`src/rtl/load_store_unit_if.sv`:
```
// ---------------------------------------------------------------------------
// load_store_unit_if
//   Bundles the request/response handshake between the memory stage and the
//   load/store unit, and the ReadEnable/WriteEnable bus between the load/store
//   unit and the word-addressed data memory.
//
//   slave  : view of the load/store unit itself
//            in : ReqValid, ReqWrite, ReqFunct3, ReqAddr, ReqWData, MemDataOut
//            out: ReqReady, RespValid, RespData, RespError,
//                 MemAddress, MemDataIn, MemReadEnable, MemWriteEnable
//   master : view of the environment (requester plus data memory), the mirror
//            image of slave
// ---------------------------------------------------------------------------
interface load_store_unit_if;
    // request handshake
    logic        ReqValid;
    logic        ReqReady;
    logic        ReqWrite;
    logic [2:0]  ReqFunct3;
    logic [31:0] ReqAddr;
    logic [31:0] ReqWData;
    // response
    logic        RespValid;
    logic [31:0] RespData;
    logic        RespError;
    // data memory bus
    logic [31:0] MemAddress;
    logic [31:0] MemDataIn;
    logic        MemReadEnable;
    logic        MemWriteEnable;
    logic [31:0] MemDataOut;

    modport slave (
        input  ReqValid, ReqWrite, ReqFunct3, ReqAddr, ReqWData, MemDataOut,
        output ReqReady, RespValid, RespData, RespError,
               MemAddress, MemDataIn, MemReadEnable, MemWriteEnable
    );

    modport master (
        output ReqValid, ReqWrite, ReqFunct3, ReqAddr, ReqWData, MemDataOut,
        input  ReqReady, RespValid, RespData, RespError,
               MemAddress, MemDataIn, MemReadEnable, MemWriteEnable
    );
endinterface

```
`src/rtl/load_store_unit.sv`:
```
// ---------------------------------------------------------------------------
// load_store_unit
//   Accepts one RISC-V load or store per handshake, converts the byte address
//   into a word index for a word-addressed memory without byte enables, does
//   sub-word stores as read-modify-write and returns sign/zero-extended loads.
//
//   Parameters
//     MEM_WORDS : number of 32-bit words in data memory
//   Ports
//     clk    : clock, all state changes on the rising edge
//     rst_n  : asynchronous active-low reset
//     io_bus : load_store_unit_if.slave (request, response, memory bus)
// ---------------------------------------------------------------------------
module load_store_unit #(
    parameter int unsigned MEM_WORDS = 256
) (
    input  logic              clk,
    input  logic              rst_n,
    load_store_unit_if.slave  io_bus
);

    localparam logic [32:0] ADDR_LIMIT = 33'(MEM_WORDS) << 2;

    typedef enum logic [2:0] {
        IDLE,
        ISSUE,
        CAPTURE,
        WRITE,
        RESP
    } state_t;

    state_t      r_state;
    state_t      w_next;

    logic        r_write;
    logic [2:0]  r_funct3;
    logic [31:0] r_addr;
    logic [31:0] r_wdata;
    logic [31:0] r_word;     // extracted load result or merged store word
    logic        r_err;

    logic        w_accept;
    logic        w_illegal;
    logic        w_misaligned;
    logic        w_range;
    logic        w_err;
    logic        w_is_sw;
    logic [7:0]  w_byte;
    logic [15:0] w_half;
    logic [31:0] w_load;
    logic [31:0] w_merged;

    assign w_accept = (r_state == IDLE) && io_bus.ReqValid;
    assign w_is_sw  = r_write && (r_funct3 == 3'b010);

    // Request legality, evaluated on the live inputs so the verdict is
    // captured together with the request.
    always_comb begin
        w_illegal    = 1'b0;
        w_misaligned = 1'b0;
        if (io_bus.ReqWrite) begin
            w_illegal = io_bus.ReqFunct3[2] || (io_bus.ReqFunct3[1:0] == 2'b11);
        end else begin
            // 011, 111 via the low bits; 110 via the top two bits
            w_illegal = (io_bus.ReqFunct3[1:0] == 2'b11) ||
                        (io_bus.ReqFunct3[2] && io_bus.ReqFunct3[1]);
        end
        case (io_bus.ReqFunct3[1:0])
            2'b01:   w_misaligned = io_bus.ReqAddr[0];
            2'b10:   w_misaligned = (io_bus.ReqAddr[1:0] != 2'b00);
            default: w_misaligned = 1'b0;
        endcase
        w_range = ({1'b0, io_bus.ReqAddr} >= ADDR_LIMIT);
        w_err   = w_illegal || w_misaligned || w_range;
    end

    // Lane extraction, extension and store merge on the returned memory word.
    always_comb begin
        case (r_addr[1:0])
            2'b00:   w_byte = io_bus.MemDataOut[7:0];
            2'b01:   w_byte = io_bus.MemDataOut[15:8];
            2'b10:   w_byte = io_bus.MemDataOut[23:16];
            default: w_byte = io_bus.MemDataOut[31:24];
        endcase
        w_half = r_addr[1] ? io_bus.MemDataOut[31:16] : io_bus.MemDataOut[15:0];

        case (r_funct3)
            3'b000:  w_load = {{24{w_byte[7]}}, w_byte};
            3'b001:  w_load = {{16{w_half[15]}}, w_half};
            3'b100:  w_load = {24'd0, w_byte};
            3'b101:  w_load = {16'd0, w_half};
            default: w_load = io_bus.MemDataOut;
        endcase

        w_merged = io_bus.MemDataOut;
        if (r_funct3[1:0] == 2'b00) begin
            w_merged[{r_addr[1:0], 3'b000} +: 8] = r_wdata[7:0];
        end else begin
            w_merged[{r_addr[1], 4'b0000} +: 16] = r_wdata[15:0];
        end
    end

    // State register
    always_ff @(posedge clk or negedge rst_n) begin
        if (!rst_n) begin
            r_state <= IDLE;
        end else begin
            r_state <= w_next;
        end
    end

    // Next-state logic
    always_comb begin
        w_next = r_state;
        case (r_state)
            IDLE:    if (io_bus.ReqValid) w_next = w_err ? RESP : ISSUE;
            ISSUE:   w_next = w_is_sw ? RESP : CAPTURE;
            CAPTURE: w_next = r_write ? WRITE : RESP;
            WRITE:   w_next = RESP;
            RESP:    w_next = IDLE;
            default: w_next = IDLE;
        endcase
    end

    // Captured request and datapath registers
    always_ff @(posedge clk or negedge rst_n) begin
        if (!rst_n) begin
            r_write  <= 1'b0;
            r_funct3 <= '0;
            r_addr   <= '0;
            r_wdata  <= '0;
            r_word   <= '0;
            r_err    <= 1'b0;
        end else begin
            if (w_accept) begin
                r_write  <= io_bus.ReqWrite;
                r_funct3 <= io_bus.ReqFunct3;
                r_addr   <= io_bus.ReqAddr;
                r_wdata  <= io_bus.ReqWData;
                r_err    <= w_err;
                r_word   <= '0;
            end
            if (r_state == CAPTURE) begin
                r_word <= r_write ? w_merged : w_load;
            end
        end
    end

    // Outputs are decoded from the state so the async reset clears strobes
    // immediately.
    always_comb begin
        io_bus.ReqReady       = (r_state == IDLE);
        io_bus.MemReadEnable  = (r_state == ISSUE) && !w_is_sw;
        io_bus.MemWriteEnable = ((r_state == ISSUE) && w_is_sw) || (r_state == WRITE);
        io_bus.MemAddress     = {2'b00, r_addr[31:2]};
        io_bus.MemDataIn      = '0;
        if ((r_state == ISSUE) && w_is_sw) begin
            io_bus.MemDataIn = r_wdata;
        end else if (r_state == WRITE) begin
            io_bus.MemDataIn = r_word;
        end
        io_bus.RespValid = (r_state == RESP);
        io_bus.RespError = (r_state == RESP) && r_err;
        io_bus.RespData  = ((r_state == RESP) && !r_write) ? r_word : '0;
    end

endmodule

```
`src/flat_wrapper.sv`:
```
// flat-port wrapper written by rule: the top's interface ports become plain ports
module load_store_unit_flat 
#(
    parameter int unsigned MEM_WORDS = 256
)
  (clk, rst_n, io_bus_ReqValid, io_bus_ReqWrite, io_bus_ReqFunct3, io_bus_ReqAddr, io_bus_ReqWData, io_bus_MemDataOut, io_bus_ReqReady, io_bus_RespValid, io_bus_RespData, io_bus_RespError, io_bus_MemAddress, io_bus_MemDataIn, io_bus_MemReadEnable, io_bus_MemWriteEnable);
  load_store_unit_if io_bus_i ();
  input  logic clk;
  input  logic rst_n;
  input wire logic [$bits(io_bus_i.ReqValid)-1:0] io_bus_ReqValid;
  input wire logic [$bits(io_bus_i.ReqWrite)-1:0] io_bus_ReqWrite;
  input wire logic [$bits(io_bus_i.ReqFunct3)-1:0] io_bus_ReqFunct3;
  input wire logic [$bits(io_bus_i.ReqAddr)-1:0] io_bus_ReqAddr;
  input wire logic [$bits(io_bus_i.ReqWData)-1:0] io_bus_ReqWData;
  input wire logic [$bits(io_bus_i.MemDataOut)-1:0] io_bus_MemDataOut;
  output wire logic [$bits(io_bus_i.ReqReady)-1:0] io_bus_ReqReady;
  output wire logic [$bits(io_bus_i.RespValid)-1:0] io_bus_RespValid;
  output wire logic [$bits(io_bus_i.RespData)-1:0] io_bus_RespData;
  output wire logic [$bits(io_bus_i.RespError)-1:0] io_bus_RespError;
  output wire logic [$bits(io_bus_i.MemAddress)-1:0] io_bus_MemAddress;
  output wire logic [$bits(io_bus_i.MemDataIn)-1:0] io_bus_MemDataIn;
  output wire logic [$bits(io_bus_i.MemReadEnable)-1:0] io_bus_MemReadEnable;
  output wire logic [$bits(io_bus_i.MemWriteEnable)-1:0] io_bus_MemWriteEnable;
  assign io_bus_i.ReqValid = io_bus_ReqValid;
  assign io_bus_i.ReqWrite = io_bus_ReqWrite;
  assign io_bus_i.ReqFunct3 = io_bus_ReqFunct3;
  assign io_bus_i.ReqAddr = io_bus_ReqAddr;
  assign io_bus_i.ReqWData = io_bus_ReqWData;
  assign io_bus_i.MemDataOut = io_bus_MemDataOut;
  assign io_bus_ReqReady = io_bus_i.ReqReady;
  assign io_bus_RespValid = io_bus_i.RespValid;
  assign io_bus_RespData = io_bus_i.RespData;
  assign io_bus_RespError = io_bus_i.RespError;
  assign io_bus_MemAddress = io_bus_i.MemAddress;
  assign io_bus_MemDataIn = io_bus_i.MemDataIn;
  assign io_bus_MemReadEnable = io_bus_i.MemReadEnable;
  assign io_bus_MemWriteEnable = io_bus_i.MemWriteEnable;
  load_store_unit #(.MEM_WORDS(MEM_WORDS)) u_core (.clk(clk), .rst_n(rst_n), .io_bus(io_bus_i));
endmodule
```
`config.mk`:
```
export PLATFORM = asap7
export DESIGN_NAME = load_store_unit_flat
export DESIGN_NICKNAME = d
export VERILOG_FILES = /design/src/rtl/load_store_unit_if.sv /design/src/rtl/load_store_unit.sv /design/src/flat_wrapper.sv
export SDC_FILE = /design/constraint.sdc
export NUM_CORES = 1
export LEC_CHECK = 0
export ABC_CLOCK_PERIOD_IN_PS = 185
export BUFFER_PORTS_ARGS = -buffer_cell BUFx4_ASAP7_75t_R
export CORE_MARGIN = 1
export CORE_UTILIZATION = 50
export CORNER = BC
export DETAILED_ROUTE_END_ITERATION = 8
export PLACE_DENSITY_LB_ADDON = 0.05
export SKIP_LAST_GASP = 1
export SLEW_MARGIN = 20
export SYNTH_ARGS = -nofsm -noshare
export SYNTH_HDL_FRONTEND = slang
export SYNTH_SLANG_ARGS = --single-unit
```
`constraint.sdc`:
```
# times in ps, capacitances in fF
create_clock -name clk -period 185 [get_ports clk]
set_input_delay 9.25 -clock clk [delete_from_list [all_inputs] [get_ports clk]]
set_output_delay 9.25 -clock clk [all_outputs]
set_load 1 [all_outputs]
```
`asap7_excerpts/config.mk`:
```
# Excerpt of asap7/config.mk
# The design's config.mk overrides what is set with ?=.
export DONT_USE_CELLS          = *x1p*_ASAP7* *xp*_ASAP7*
export DONT_USE_CELLS          += SDF* ICG*
export MIN_ROUTING_LAYER       ?= M2
export MIN_CLK_ROUTING_LAYER   ?= M4
export MAX_ROUTING_LAYER       ?= M7
```
`asap7_excerpts/tech.lef`:
```
# Excerpt of asap7/lef/asap7_tech_1x_201209.lef
LAYER M2
  TYPE ROUTING ;
  DIRECTION HORIZONTAL ;
  WIDTH 0.018 ;
  PITCH 0.045 0.036 ;
END M2
LAYER M3
  TYPE ROUTING ;
  DIRECTION VERTICAL ;
  PITCH 0.036 ;
  WIDTH 0.018 ;
END M3
LAYER M4
  TYPE ROUTING ;
  DIRECTION HORIZONTAL ;
  PITCH 0.048 ;
  WIDTH 0.024 ;
END M4
LAYER M5
  TYPE ROUTING ;
  DIRECTION VERTICAL ;
  PITCH 0.048 ;
  WIDTH 0.024 ;
END M5
LAYER M6
  TYPE ROUTING ;
  DIRECTION HORIZONTAL ;
  PITCH 0.064 ;
  WIDTH 0.032 ;
END M6
LAYER M7
  TYPE ROUTING ;
  DIRECTION VERTICAL ;
  PITCH 0.064 ;
  WIDTH 0.032 ;
  TYPE ROUTING ;
  DIRECTION VERTICAL ;
END M7
# Excerpt of asap7/lef/asap7sc7p5t_28_R_1x_220121a.lef
SITE asap7sc7p5t
  CLASS CORE ;
  SIZE 0.054 BY 0.270 ;
END asap7sc7p5t
```
`asap7_excerpts/setRC.tcl`:
```
# Excerpt of asap7/setRC.tcl
# Resistance in kohm and capacitance in fF, per um of wire. Final timing uses extracted values instead.
set_layer_rc -layer M2 -resistance 4.62311E-02 -capacitance 1.84542E-01
set_layer_rc -layer M3 -resistance 3.63251E-02 -capacitance 1.53955E-01
set_layer_rc -layer M4 -resistance 2.03083E-02 -capacitance 1.89434E-01
set_layer_rc -layer M5 -resistance 1.93005E-02 -capacitance 1.71593E-01
set_layer_rc -layer M6 -resistance 1.18619E-02 -capacitance 1.76146E-01
set_layer_rc -layer M7 -resistance 1.25311E-02 -capacitance 1.47030E-01
set_wire_rc -signal -resistance 3.23151E-02 -capacitance 1.73323E-01
set_wire_rc -clock -resistance 5.13971E-02 -capacitance 1.44549E-01
```
`asap7_excerpts/cells.lib`:
```
/* An excerpt, not the whole library; the values are those that the flow read. It holds, for a
   selection of cell families, the type with the most total area after synthesis (run 1). Some cells
   of the worst setup path after layout (run 1) are included. Some of that path's arcs have their
   delay table, in full. The other tables are samples, cut to their first index points. All files
   have the units and conditions of the first. Everything else is left out. */
/* asap7/lib/NLDM/asap7sc7p5t_AO_RVT_FF_nldm_211120.lib.gz */
library (asap7sc7p5t_AO_RVT_FF_nldm_211120) {
  delay_model : table_lookup;
  capacitive_load_unit (1,ff);
  leakage_power_unit : "1pW";
  time_unit : "1ps";
  voltage_unit : "1V";
  input_threshold_pct_fall : 50;
  input_threshold_pct_rise : 50;
  nom_temperature : 0;
  nom_voltage : 0.77;
  output_threshold_pct_fall : 50;
  output_threshold_pct_rise : 50;
  slew_lower_threshold_pct_fall : 10;
  slew_lower_threshold_pct_rise : 10;
  slew_upper_threshold_pct_fall : 90;
  slew_upper_threshold_pct_rise : 90;
  operating_conditions (PVT_0P77V_0C) {
    process : 1;
    temperature : 0;
    voltage : 0.77;
  }
  power_lut_template (power_template_7x7_x1) {
    variable_1 : input_transition_time;
    variable_2 : total_output_net_capacitance;
  }
  cell (AO21x1_ASAP7_75t_R) {
    area : 0.08748;
    leakage_power () {
      value : 82.0151;
    }
    pin (Y) {
      direction : output;
      function : "(A1 * A2) + (B)";
      max_capacitance : 46.08;
      internal_power () {
        related_pin : "B";
        when : "(!A1 * !A2)";
        rise_power (power_template_7x7_x1) {
          index_1 ("5, 10, 20");
          index_2 ("0.72, 1.44");
          values ( \
            "0.124563, 0.130423", \
            "0.118582, 0.123404", \
            "0.11508, 0.119451" \
          );
        }
      }
    }
    pin (A1) {
      direction : input;
      capacitance : 0.620008;
    }
    pin (A2) {
      direction : input;
      capacitance : 0.634173;
    }
    pin (B) {
      direction : input;
      capacitance : 0.634463;
    }
  }
}
/* asap7/lib/NLDM/asap7sc7p5t_INVBUF_RVT_FF_nldm_220122.lib.gz */
library (asap7sc7p5t_INVBUF_RVT_FF_nldm_211120) {
  lu_table_template (delay_template_7x7_x1) {
    variable_1 : input_net_transition;
    variable_2 : total_output_net_capacitance;
  }
  cell (BUFx4f_ASAP7_75t_R) {
    area : 0.11664;
    pin (Y) {
      direction : output;
      function : "A";
      max_capacitance : 184.32;
      timing () {
        related_pin : "A";
        timing_sense : positive_unate;
        timing_type : combinational;
        cell_rise (delay_template_7x7_x1) {
          index_1 ("5, 10, 20, 40, 80, 160, 320");
          index_2 ("2.88, 5.76, 11.52, 23.04, 46.08, 92.16, 184.32");
          values ( \
            "12.3425, 14.6753, 18.7598, 26.5801, 41.9685, 72.6494, 133.942", \
            "13.8758, 16.171, 20.2855, 28.1012, 43.4944, 74.1824, 135.469", \
            "16.5135, 18.815, 22.9114, 30.6994, 46.1162, 76.8044, 138.095", \
            "20.0382, 22.4149, 26.6022, 34.4183, 49.7349, 80.5234, 141.855", \
            "24.6329, 27.1057, 31.3138, 39.1636, 54.6129, 85.3131, 146.661", \
            "30.3348, 32.9988, 37.4095, 45.1597, 60.6023, 91.2461, 152.452", \
            "36.7901, 39.8875, 44.6606, 52.694, 67.7352, 98.6292, 159.502" \
          );
        }
      }
    }
    pin (A) {
      direction : input;
      capacitance : 1.08995;
    }
  }
}
/* asap7/lib/NLDM/asap7sc7p5t_OA_RVT_FF_nldm_211120.lib.gz */
library (asap7sc7p5t_OA_RVT_FF_nldm_211120) {
  cell (OA21x2_ASAP7_75t_R) {
    area : 0.10206;
    leakage_power () {
      value : 118.393;
    }
    pin (Y) {
      direction : output;
      function : "(A1 * B) + (A2 * B)";
      max_capacitance : 92.16;
    }
    pin (A1) {
      direction : input;
      capacitance : 0.618357;
    }
    pin (A2) {
      direction : input;
      capacitance : 0.64849;
    }
    pin (B) {
      direction : input;
      capacitance : 0.636321;
    }
  }
}
/* asap7/lib/NLDM/asap7sc7p5t_SIMPLE_RVT_FF_nldm_211120.lib.gz */
library (asap7sc7p5t_SIMPLE_RVT_FF_nldm_250407) {
  lu_table_template (delay_template_7x7) {
    variable_1 : input_net_transition;
    variable_2 : total_output_net_capacitance;
  }
  cell (AND3x1_ASAP7_75t_R) {
    area : 0.08748;
    cell_leakage_power : 64.4823;
    leakage_power () {
      value : 64.4823;
    }
    pin (Y) {
      direction : output;
      function : "(A * B * C)";
      max_capacitance : 46.08;
    }
    pin (A) {
      direction : input;
      capacitance : 0.653322;
    }
    pin (B) {
      direction : input;
      capacitance : 0.612447;
    }
    pin (C) {
      direction : input;
      capacitance : 0.645417;
    }
  }
  cell (NAND2x2_ASAP7_75t_R) {
    area : 0.1458;
    pin (Y) {
      direction : output;
      function : "(!A) + (!B)";
      max_capacitance : 92.16;
      timing () {
        related_pin : "B";
        timing_sense : negative_unate;
        timing_type : combinational;
        cell_fall (delay_template_7x7) {
          index_1 ("5, 10, 20, 40, 80, 160, 320");
          index_2 ("1.44, 2.88, 5.76, 11.52, 23.04, 46.08, 92.16");
          values ( \
            "5.19586, 6.74077, 9.7204, 15.5943, 27.2733, 50.5912, 97.2108", \
            "6.33679, 8.18775, 11.2237, 17.1119, 28.8092, 52.1383, 98.758", \
            "7.66387, 10.1078, 13.9841, 20.1783, 31.9038, 55.2383, 101.869", \
            "9.16517, 12.4305, 17.5801, 25.558, 38.0818, 61.4642, 108.167", \
            "10.6479, 14.888, 21.7986, 32.4248, 48.6971, 73.8867, 120.57", \
            "11.4928, 17.1735, 26.2761, 40.5253, 62.1803, 94.8745, 145.462", \
            "10.3385, 17.9382, 30.049, 48.7805, 77.8976, 121.511, 187.362" \
          );
        }
      }
    }
    pin (A) {
      direction : input;
      capacitance : 2.09909;
    }
    pin (B) {
      direction : input;
      capacitance : 2.22176;
    }
  }
  cell (OR4x2_ASAP7_75t_R) {
    area : 0.11664;
    pin (Y) {
      direction : output;
      function : "(A) + (B) + (C) + (D)";
      max_capacitance : 92.16;
      timing () {
        related_pin : "A";
        timing_sense : positive_unate;
        timing_type : combinational;
        cell_fall (delay_template_7x7) {
          index_1 ("5, 10, 20, 40, 80, 160, 320");
          index_2 ("1.44, 2.88, 5.76, 11.52, 23.04, 46.08, 92.16");
          values ( \
            "27.9119, 31.1941, 36.4404, 45.0127, 59.8455, 87.334, 141.021", \
            "28.9466, 32.2239, 37.4677, 46.0599, 60.8753, 88.3536, 142.063", \
            "31.5545, 34.8224, 40.0703, 48.6542, 63.4762, 90.974, 144.673", \
            "37.1811, 40.4556, 45.665, 54.2559, 69.1126, 96.5948, 150.291", \
            "45.9979, 49.3401, 54.6352, 63.3856, 78.4362, 106.023, 159.702", \
            "59.3138, 62.7514, 68.1628, 76.8966, 91.9542, 119.732, 173.719", \
            "79.8434, 83.5457, 89.3752, 98.5096, 113.679, 141.357, 195.274" \
          );
        }
      }
    }
    pin (A) {
      direction : input;
      capacitance : 0.656953;
    }
    pin (B) {
      direction : input;
      capacitance : 0.61397;
    }
    pin (C) {
      direction : input;
      capacitance : 0.611683;
    }
    pin (D) {
      direction : input;
      capacitance : 0.629715;
    }
  }
}
/* asap7/lib/NLDM/asap7sc7p5t_SEQ_RVT_FF_nldm_220123.lib */
library (asap7sc7p5t_SEQ_RVT_FF_nldm_220123) {
  power_lut_template (passive_power_template_7x1) {
    variable_1 : input_transition_time;
  }
  cell (DFFASRHQNx1_ASAP7_75t_R) {
    area : 0.37908;
    leakage_power () {
      value : 190.671;
    }
    pin (QN) {
      direction : output;
      function : "IQN";
      max_capacitance : 46.08;
    }
    pin (CLK) {
      direction : input;
      capacitance : 0.503152;
      internal_power () {
        when : "(!D * !RESETN * !SETN * !QN)";
        rise_power (passive_power_template_7x1) {
          index_1 ("5, 10");
          values ( \
            "0.3345, 0.32966" \
          );
        }
      }
    }
    pin (D) {
      direction : input;
      capacitance : 0.623429;
    }
    pin (RESETN) {
      direction : input;
      capacitance : 0.802909;
    }
    pin (SETN) {
      direction : input;
      capacitance : 1.16446;
    }
    ff (IQN,IQNN) {
      clear : "!SETN";
      clocked_on : "CLK";
      next_state : "!D";
      preset : "!RESETN";
    }
  }
}
```
## Use of the excerpt's cells after synthesis (run 1)

Instances and area:

| cell type | count | area (sq um) |
|---|---|---|
| DFFASRHQNx1 | 104 | 39.424 |
| AO21x1 | 135 | 11.810 |
| OA21x2 | 59 | 6.022 |
| AND3x1 | 68 | 5.949 |
| NAND2x2 | 3 | 0.437 |
| BUFx4f | 1 | 0.117 |
| other types (26) | 407 | 37.500 |
| total | 777 | 101.258 |

## Slew, load and delay along the final worst setup path (run 1)

Extracted parasitics: loads include the wires, and delays are computed at the effective capacitance, not at the whole load.

| start of the path | value |
|---|---|
| path type | register to output |
| launch clock arrival | 51.2 ps |

Arc by arc:

| cell type | pins | transitions | input wire delay (ps) | input transition (ps) | load (fF) | cell delay (ps) |
|---|---|---|---|---|---|---|
| DFFASRHQNx1 | CLK->QN | rise->rise | 0.0 | 24.9 | 2.99 | 51.8 |
| NAND2x2 | B->Y | rise->fall | 0.2 | 28.3 | 1.60 | 8.6 |
| OR3x1 | A->Y | fall->fall | 0.2 | 11.1 | 1.74 | 22.9 |
| OR4x2 | A->Y | fall->fall | 0.1 | 14.0 | 12.56 | 47.1 |
| BUFx12f | A->Y | fall->fall | 2.9 | 43.6 | 8.88 | 21.8 |
| OAI22x1 | B2->Y | fall->rise | 3.3 | 14.4 | 1.39 | 13.7 |
| BUFx4f | A->Y | rise->rise | 0.2 | 22.5 | 1.59 | 15.9 |

| at the end point | value |
|---|---|
| arrival | 240.0 ps |
| data required time | 175.8 ps |
| slack | -64.2 ps |

==> flow_summary.ini, run 1 <==
[setup_path]
crit_fanout = 6
rr_worst_depth = 9
reg2reg_from = u_core.r_write$_DFFE_PN0P_
worstSetupEndpointType = output pin
slowest_stage = DFFASRHQNx1
cp-start-kind = flip-flop
path_class = flip-flop to output pin
path_cells = NAND2x2, OR3x1, OR4x2, BUFx12f, OAI22x1, BUFx4f
r2r_slack_ps = -27
cp.arrival_ps = 240
cp.required_ps = 176
r2r_end = u_core.r_word[15]$_DFFE_PN0P_
max_stage_delay_ps = 52

[status]
status = complete, but fails checks
violations = negative setup slack

[pwr]
p_int_w = 0.00150
combPwrFrac = 0.432
sw_frac_of_total = 0.376
peakVddDrop_uv = 6940
p_seq_frac = 0.351
cellPowerDensity_mw_per_mm2 = 15700
p_leak_nw = 93.5
clkPwrFrac = 0.217
power_switching_w = 0.000905

[clock_tree]
cts_made_buffers = 9
path_clk_slew_ps = 25
clock_path_buffers = 2
htree_levels = 3
clk_latency_ps = 52
clock_sinks = 104
cts_tree = done
cts_root_buf = BUFx4

[detailed_routing]
viasPerCell = 7.11
first_pass_iters = 4
wire_per_inst_um = 2.31
drt_iter0_drc = 280
vias = 9959
drc = 0
antenna_left = 0
wl_um = 3230

[min_path]
whs_path_depth = 4
worstHoldPathType = primary input to flip-flop
hp-start = io_bus_MemDataOut[21]
min_to = u_core.r_word[21]$_DFFE_PN0P_

[floorplan]
core_um2 = 199
initial_core_util = 0.508
die_w_um = 16.2
ios = 204
rows = 52
die_area_um2 = 263
die_h_um = 16.2

[logic_synthesis]
synth_area_um2 = 101
avgSynthCellArea_um2 = 0.130
ys_seq_area_frac = 0.389
synthCells = 777
yosys_register_bits = 104
synth.distinct_cells = 32
ys_warn_count = 1

[cells_and_area]
final_layout_size_suffix_gt1_frac = 0.523
diodes = 0
regArea_um2 = 39.4
fin_util = 0.771
fill_cells = 991
syn_to_final_growth_pct = 51.9
nNetsFinal = 1394
multi_input_area_um2 = 52.3

[global_routing]
grt_pass1_vias = 9084
grt_pass1_wl_um = 4800
overflow = 0
grt_max_degree = 46
grt_usage = 0.145

[timing]
fin_worst_skew_ps = 4.11
hold_violations = 0
rsz0062_at_grt = true
period_share = 1.35
period_needed_ps = 249
max_freq_mhz = 4010
slew_headroom = 0.444
finalSetupTns_ps = -3727
final-max-slew-violation-count = 0
setup_slack_ps = -64.2
finalSetupViolCount = 143
tightest_slew_ps = 178

[placed_design]
hpwlAfterDp_um = 2120
gp_congestion = 0.635
io_buffers = 201

[job]
max_cap_viol_count = 0
## final cells by class
cell class	count	share of cell area
timing repair buffer	498	0.319
clock inverter	6	0.00844
multi-input combinational	508	0.340
sequential	104	0.256
tap	104	0.0197
tie	106	0.0302
inverter	64	0.0186
clock buffer	10	0.00749
## synth_stat cells, drive strengths merged
cell type | instances | area (um^2)
AOI21 | 9 | 1.05
OR3 | 23 | 2.01
AO21 | 135 | 11.8
TIELO | 1 | 0.0437
OA211 | 14 | 1.63
AO32 | 2 | 0.233
AOI22 | 1 | 0.146
OR2 | 10 | 0.875
DFFASRHQN | 104 | 39.4
OAI21 | 1 | 0.117
INV | 64 | 2.81
OA21 | 59 | 6.02
AO221 | 9 | 1.33
AO222 | 8 | 1.40
AND3 | 68 | 5.95
OA31 | 8 | 1.75
AND2 | 29 | 2.54
NAND2 | 40 | 3.67
TIEHI | 1 | 0.0437
BUF | 99 | 8.12
OR5 | 2 | 0.233
OAI22 | 32 | 4.67
AO211 | 1 | 0.233
AND4 | 5 | 0.510
NOR2 | 46 | 4.02
OR4 | 6 | 0.612
## cell usage in the layout, fill, tap and decap left out, types with 9 or more instances in the layout
| cell type | synthesis | final |
|---|---|---|
| BUFx2 | 75 | 190 |
| BUFx4 | 0 | 142 |
| AO21x1 | 135 | 132 |
| DFFASRHQNx1 | 104 | 104 |
| TIEHIx1 | 1 | 104 |
| BUFx6f | 9 | 68 |
| AND3x1 | 68 | 66 |
| INVx1 | 63 | 61 |
| OA21x2 | 59 | 59 |
| BUFx3 | 14 | 51 |
| BUFx4f | 1 | 51 |
| NAND2x1 | 37 | 34 |
| OAI22x1 | 32 | 32 |
| NOR2x1 | 46 | 30 |
| AND2x2 | 29 | 28 |
| OR3x1 | 23 | 22 |
| NOR2x2 | 0 | 16 |
| OA211x2 | 14 | 14 |
| OR2x2 | 10 | 10 |
| AOI21x1 | 9 | 9 |
## sequential cells by signal, indices dropped and copies added, names as in the netlist
signal / flops
u_core.r_addr: 32
u_core.r_wdata: 32
u_core.r_word: 32
u_core.r_write: 1
u_core.r_err: 1
u_core.r_state: 3
u_core.r_funct3: 3
## power groups by stage
stage | clock [W] | sequential [W] | combinational (W)
2_1_floorplan | 0 | 0.000844 | 0.000604
3_3_place_gp | 0 | 0.000858 | 0.000830
3_5_place_dp | 0 | 0.000859 | 0.000832
4_1_cts | 0.000524 | 0.000839 | 0.000982
5_1_grt | 0.000544 | 0.000851 | 0.00107
6_report | 0.000523 | 0.000846 | 0.00104
## per-stage QoR
stage          std cells  hold slack (ps)  worst slack (ps)  total power (W)  instance area [um^2]
6_report            1400             3.31             -64.2          0.00241                   154
3_3_place_gp        1147             25.9             -7.26          0.00169                   128
2_1_floorplan        881            -7.65             -2.15          0.00145                   106
4_1_cts             1391             1.49             -61.2          0.00235                   150
5_1_grt             1400            0.942             -70.2          0.00247                   154
3_5_place_dp        1147             25.0             -8.06          0.00169                   128
## how the worst max path moves through the flow
stage / from / endpoint / slack, ps / cells after the start
after floorplan: u_core.r_state[1]$_DFFE_PN0P_ / u_core.r_word[15]$_DFFE_PN0P_ / -2 / 7
final: u_core.r_funct3[2]$_DFFE_PN0P_ / io_bus_MemDataIn[11] / -64 / 6
after detailed placement: u_core.r_addr[1]$_DFFE_PN0P_ / u_core.r_word[11]$_DFFE_PN0P_ / -8 / 6
after global routing: u_core.r_funct3[2]$_DFFE_PN0P_ / io_bus_MemDataIn[11] / -70 / 6
after global placement: u_core.r_addr[1]$_DFFE_PN0P_ / u_core.r_word[11]$_DFFE_PN0P_ / -7 / 6
after CTS: u_core.r_funct3[2]$_DFFE_PN0P_ / io_bus_MemDataIn[5] / -61 / 6
## cells by family (layout without fill, tap and decap cells)
kind of cell           count (synthesis)  after routing  share of synthesized area
AOI/OAI and AO/OA                    279            279                      0.300
and+or+nand+nor                      229            229                      0.202
buffers and inverters                163            578                      0.108
DFF                                  104            104                      0.389
other                                  2            106                   0.000864
## routing by layer
| metal | GRT usage | wire (um) | up-vias |
|---|---|---|---|
| M7 | 0 | 0 | - |
| M6 | 0 | 0 | 0 |
| M5 | 0.0394 | 137 | 0 |
| M4 | 0.0436 | 431 | 156 |
| M3 | 0.296 | 1590 | 931 |
| M2 | 0.327 | 1080 | 5281 |
| M1 | - | - | 3591 |
## what timing repair did
action                                  CTS  global route
hold endpoints to repair                138             0
endpoints found under the setup margin  116           156
resized for setup                       118            99
hold buffers                            189             0
cloned                                   18             3
pin swaps                                56            39
setup buffers                            22            12
## critical path: cells and delay by family, from the launching register on
family | cells | cell delay [ps]
AOI/OAI and AO/OA | 1 | 14
buffers and inverters | 2 | 38
DFF | 1 | 52
and+or+nand+nor | 3 | 79
Power figures use the tool's default switching activity.
==> inputs of run 2 (changes only) <==
- ABC_AREA: not set -> 1
- CORE_UTILIZATION: 50 -> 51
==> run 2 against run 1 <==
Net effect: the flow still finishes with violations (negative setup slack); largest power group unchanged; setup slack gained 25 ps; clock-buffer cell count unchanged; via count grew 6.2%; critical endpoint is now io_bus_MemDataIn[23]; largest cell class unchanged; sequential power is 97% higher.
==> flow_summary.ini, run 2 <==
[status]
status = complete, but fails checks
violations = negative setup slack

[logic_synthesis]
yosys.area_share.adder = 0
synth-main-ff-cell = DFFASRHQNx1
async_reset_ff_frac = 1.00
synth_comb_area_leader = compound AO/OA/AOI/OAI gates
yosysTopAreaCellShare = 0.346
synth_top_cells_by_area = DFFASRHQNx1, NOR2x1, AO21x1, AOI21x1, OAI21x1
synth.distinct_cells = 30
synth_common_cells = NOR2x1, INVx1, AO21x1
synth-compound-area-share = 0.275
synthCells = 956
avgSynthCellArea_um2 = 0.119
ys_seq_area_frac = 0.346
ys_warn_count = 1
yosysTopAreaCell = DFFASRHQNx1
synth_most_common_cell = NOR2x1
synthSimpleGateAreaFrac = 0.259
yosys.area_share.xor_xnor = 0
yosys_register_bits = 104
synth_area_um2 = 114

[cells_and_area]
regArea_um2 = 39.4
top_regs = u_core.r_addr (32), u_core.r_wdata (32), u_core.r_word (32)
fill_cells = 1186
fin_util = 0.732
final_cells = 1559
final_common_cell = BUFx4
layout_common_cells = BUFx4, BUFx2, NOR2x1
multi_input_area_um2 = 61.5
diodes = 0
nNetsFinal = 1547
final_layout_size_suffix_gt1_frac = 0.389
syn_to_final_growth_pct = 42.3

[timing]
period_share = 1.21
finalSetupViolCount = 140
fin_worst_skew_ps = 5.42
final-max-slew-violation-count = 0
slew_headroom = 0.567
max_freq_mhz = 4460
setup_slack_ps = -39.0
tightest_slew_ps = 139
rsz0062_at_grt = true
hold_violations = 0
period_needed_ps = 224

[setup_path]
crit_fanout = 5
path_cells = BUFx3, INVx3, AND3x4, BUFx4f, AO32x1, BUFx4
cp-start-kind = flip-flop
crit_family = buffers and inverters
worst-path-buf-inv = 4
cp.required_ps = 176
slowest_stage = DFFASRHQNx1
cp.arrival_ps = 215
max_stage_delay_ps = 46
path_class = flip-flop to output pin
worstSetupEndpointType = output pin

[pwr]
power_switching_w = 0.00280
combPwrFrac = 0.653
clkPwrFrac = 0.080
p_leak_nw = 91.1
sw_frac_of_total = 0.448
peakVddDrop_uv = 11400
p_seq_frac = 0.267
p_int_w = 0.00345
cellPowerDensity_mw_per_mm2 = 38600

[global_routing]
grt_usage = 0.136
overflow = 0
grt_pass1_vias = 9562
grt_pass1_wl_um = 4960
grt_max_degree = 70

[clock_tree]
path_clk_slew_ps = 26
cts_made_buffers = 9
clk_latency_ps = 52
htree_levels = 3
clock_sinks = 104
cts_tree = done
clock_path_buffers = 2
cts_root_buf = BUFx4

[detailed_routing]
antenna_left = 0
first_pass_iters = 4
vias = 10600
drc = 0
wire_per_inst_um = 2.06
wl_um = 3220
viasPerCell = 6.78
drt_iter0_drc = 196

[placed_design]
io_buffers = 201
hpwlAfterDp_um = 2280
dp_cells = 1340
gp_congestion = 0.587

[floorplan]
die_w_um = 16.9
die_area_um2 = 287
die_h_um = 16.9
initial_core_util = 0.514
core_um2 = 221
ios = 204
rows = 55

[job]
max_cap_viol_count = 0

[min_path]
worstHoldPathType = primary input to flip-flop
[run 2: cell types whose count changed after synthesis, sizes merged, moves of 32 or more]
| cell | previous run | this run |
|---|---|---|
| AOI21 | 9 | 79 |
| OA21 | 59 | 18 |
| INV | 64 | 128 |
| OAI21 | 1 | 60 |
| NOR2 | 46 | 136 |
| OAI22 | 32 | 0 |
[run 2: repair_timing]
item / CTS / global route
hold buffers: 180 / 2
gates cloned: 6 / 2
resized for setup: 45 / 26
hold endpoints to repair: 140 / 2
setup endpoints to repair: 99 / 153
pin swaps: 5 / 10
setup buffers: 8 / 7
[run 2: per-layer routing]
| layer | GRT usage | wire (um) |
|---|---|---|
| M2 | 0.327 | 1170 |
| M3 | 0.271 | 1570 |
| M4 | 0.0335 | 371 |
| M5 | 0.0329 | 109 |
| M6 | 0 | 0 |
| M7 | 0 | 0 |
[run 2: through the flow]
step	setup TNS, ps	setup slack, ps	total power [W]	area (um^2)	hold WS [ps]
2_1_floorplan	0	1.50	0.00455	118	-7.65
3_3_place_gp	-7.49	-1.69	0.00547	142	26.3
3_5_place_dp	-34.6	-6.46	0.00548	142	25.5
4_1_cts	-2419	-36.5	0.00618	160	0.104
5_1_grt	-3783	-45.9	0.00647	162	0.810
6_report	-2932	-39.0	0.00625	162	1.98
[run 2: worst register-to-register path, stage delays in order, from the launching register on]
cell and delay [ps]:
DFFASRHQNx1 61, AND3x2 34, NAND2x2 10, NAND2x1 18, BUFx10 26, NOR2x1 26
AOI21x1 12
[run 2: cell families (layout without fill, tap and decap cells)]
kind of cell,after synthesis,count (layout)
other,2,106
buffers and inverters,228,617
AOI/OAI and AO/OA,298,298
and+or+nand+nor,324,324
DFF,104,104
[run 2: path summary, 6_finish.rpt]
path                                               start                              to  slack (ps)  cells past startpoint
max                        u_core.r_state[0]$_DFFE_PN0P_            io_bus_MemDataIn[23]         -39                      6
max in group asynchronous                          rst_n  u_core.r_funct3[0]$_DFFE_PN0P_         117                      5
min                                 io_bus_MemDataOut[0]    u_core.r_word[0]$_DFFE_PN0P_           2                      5
min reg2reg                 u_core.r_addr[6]$_DFFE_PN0P_    u_core.r_addr[6]$_DFFE_PN0P_          48                      2
min in group asynchronous                          rst_n  u_core.r_wdata[18]$_DFFE_PN0P_          11                      5
max reg2reg                u_core.r_state[1]$_DFFE_PN0P_   u_core.r_word[16]$_DFFE_PN0P_         -16                      6
[run 2: final cells by class]
type / instances / area share
clock buffer: 10 / 0.00675
clock inverter: 6 / 0.00657
inverter: 128 / 0.0361
multi-input combinational: 622 / 0.380
sequential: 104 / 0.243
tap: 110 / 0.0198
tie: 106 / 0.0286
timing repair buffer: 473 / 0.279
[run 2: power groups by stage]
stage	clock network, W	logic [W]	registers (W)
finish	0.000503	0.00408	0.00167
floorplan	0	0.00289	0.00166
global route	0.000526	0.00425	0.00169
global placement	0	0.00377	0.00169
CTS	0.000507	0.00401	0.00167
detailed placement	0	0.00379	0.00169
==> inputs of run 3 (changes only) <==
- HOLD_SLACK_MARGIN: not set -> 3.0
- SLEW_MARGIN: 20 -> not set
==> run 3 against run 2 <==
Net effect: the flow still finishes with violations (negative setup slack); register-to-register slack about the same; wire length up 1.0%; global-route usage up 0.15 points; core utilization up 0.41 points; power down 0.57%; combinational power down 1%; largest power group unchanged; critical path depth unchanged; setup slack worse by 0.17 ps; clock power about the same; clock-buffer cell count unchanged; via count up 1.6%.
==> flow_summary.ini, run 3 (synthesis gave the netlist of run 2 again) <==
[detailed_routing]
first_pass_iters = 5
vias = 10700
wl_um = 3250
antenna_left = 0
drc = 0
drt_iter0_drc = 188
viasPerCell = 6.82
wire_per_inst_um = 2.06

[setup_path]
path_class = flip-flop to output pin
crit_start = u_core.r_state[0]$_DFFE_PN0P_
cp-start-kind = flip-flop
cp.arrival_ps = 215
max_stage_delay_ps = 46
rr_worst_depth = 6
crit_family = buffers and inverters
crit_fanout = 5
worst-path-buf-inv = 4
r2r_slack_ps = -16
path_cells = BUFx3, INVx3, AND3x4, BUFx4f, AO32x1, BUFx4
cp.required_ps = 176
reg2reg_from = u_core.r_state[1]$_DFFE_PN0P_
r2r_end = u_core.r_word[16]$_DFFE_PN0P_
worstSetupEndpointType = output pin
slowest_stage = DFFASRHQNx1

[placed_design]
dp_cells = 1340
io_buffers = 201
dp_slack_ps = -6.46
hpwlAfterDp_um = 2280
gp_congestion = 0.587

[pwr]
cellPowerDensity_mw_per_mm2 = 38200
peakVddDrop_uv = 11300
p_leak_nw = 91.5
power_switching_w = 0.00279
combPwrFrac = 0.651
sw_frac_of_total = 0.449
p_seq_frac = 0.269
clkPwrFrac = 0.081
p_int_w = 0.00342

[global_routing]
grt_pass1_wl_um = 5020
globalRoutem4Util = 0.0326
grt_max_degree = 70
overflow = 0
use_m2 = 0.331
grt_busiest_layer = M2
grt_pass1_vias = 9673
grt_usage = 0.137
m3_usage = 0.276

[timing]
rsz0062_at_grt = true
tightest_slew_ps = 138
fin_worst_skew_ps = 5.01
finalSetupViolCount = 135
slew_headroom = 0.567
max_freq_mhz = 4460
hold_violations = 0
final-max-slew-violation-count = 0
period_share = 1.21
setup_slack_ps = -39.2
period_needed_ps = 224
finalSetupTns_ps = -2839

[cells_and_area]
layout_common_cells = BUFx2, BUFx4, NOR2x1
syn_to_final_growth_pct = 43.1
top_regs = u_core.r_addr (32), u_core.r_wdata (32), u_core.r_word (32)
nNetsFinal = 1563
fin_util = 0.736
final_cells = 1575
final_layout_size_suffix_gt1_frac = 0.395
diodes = 0
final_common_cell = BUFx2

[job]
max_cap_viol_count = 0

[clock_tree]
htree_levels = 3
path_clk_slew_ps = 27
clock_path_buffers = 2
clk_latency_ps = 52
cts_made_buffers = 9
cts_root_buf = BUFx4
cts_tree = done
clock_sinks = 104

[status]
status = complete, but fails checks
violations = negative setup slack

[floorplan]
rows = 55
ios = 204
die_w_um = 16.9
die_h_um = 16.9
core_um2 = 221
initial_core_util = 0.514
die_area_um2 = 287

[min_path]
whs_path_depth = 5
min_to = u_core.r_addr[22]$_DFFE_PN0P_
hp-start = io_bus_ReqAddr[22]
worstHoldPathType = primary input to flip-flop
==> run 3: final cells by class <==
cell class	instances	area (um^2)
clock buffers	10	1.09
clock inverters	6	1.06
fillers	1191	58.5
inverters	128	5.85
multi-input cells	622	61.5
flip-flops and latches	104	39.4
well taps	110	3.21
tie cells	106	4.64
repair buffers	489	46.1
==> run 3: worst min-delay path, delay by kind of cell <==
family / cells / cell delay, ps
buf+inv: 3 / 41
compound gates: 1 / 12
simple gates: 1 / 11
==> run 3: worst max-delay path by stage <==
stage	to	slack [ps]	cells past startpoint
after global placement	u_core.r_word[3]$_DFFE_PN0P_	-2	8
after detailed placement	u_core.r_word[4]$_DFFE_PN0P_	-6	8
final	io_bus_MemDataIn[23]	-39	6
after floorplan	u_core.r_word[22]$_DFFE_PN0P_	2	8
after CTS	io_bus_RespData[17]	-37	6
after global routing	io_bus_RespData[17]	-46	5
==> run 3: what timing repair did <==
| item | in CTS | in global routing |
|---|---|---|
| gates resized for setup | 45 | 23 |
| endpoints found under the setup margin | 99 | 153 |
| pin swaps | 5 | 9 |
| hold buffers | 194 | 8 |
| cloned | 6 | 2 |
| setup buffers | 8 | 3 |
| endpoints found under the hold margin | 141 | 8 |
==> run 3: through the flow <==
step           cell area, um^2  hold WS, ps  power (W)
2_1_floorplan              118        -7.65    0.00455
3_3_place_gp               142         26.3    0.00547
3_5_place_dp               142         25.5    0.00548
4_1_cts                    161         3.20    0.00619
5_1_grt                    163         3.04    0.00643
6_report                   163         4.84    0.00622
==> run 3: power by group through the flow <==
stage | clock network [W] | logic [W] | registers, W
floorplan | 0 | 0.00289 | 0.00166
global route | 0.000526 | 0.00422 | 0.00169
finish | 0.000502 | 0.00404 | 0.00167
CTS | 0.000507 | 0.00401 | 0.00167
global placement | 0 | 0.00377 | 0.00169
detailed placement | 0 | 0.00379 | 0.00169
==> run 3: routing by layer <==
metal	wire length (um)	vias up	share of wire
M1	-	3993	-
M2	1160	5796	0.36
M3	1590	833	0.49
M4	390	120	0.12
M5	113	0	0.035
M6	0	0	0
M7	0	-	0
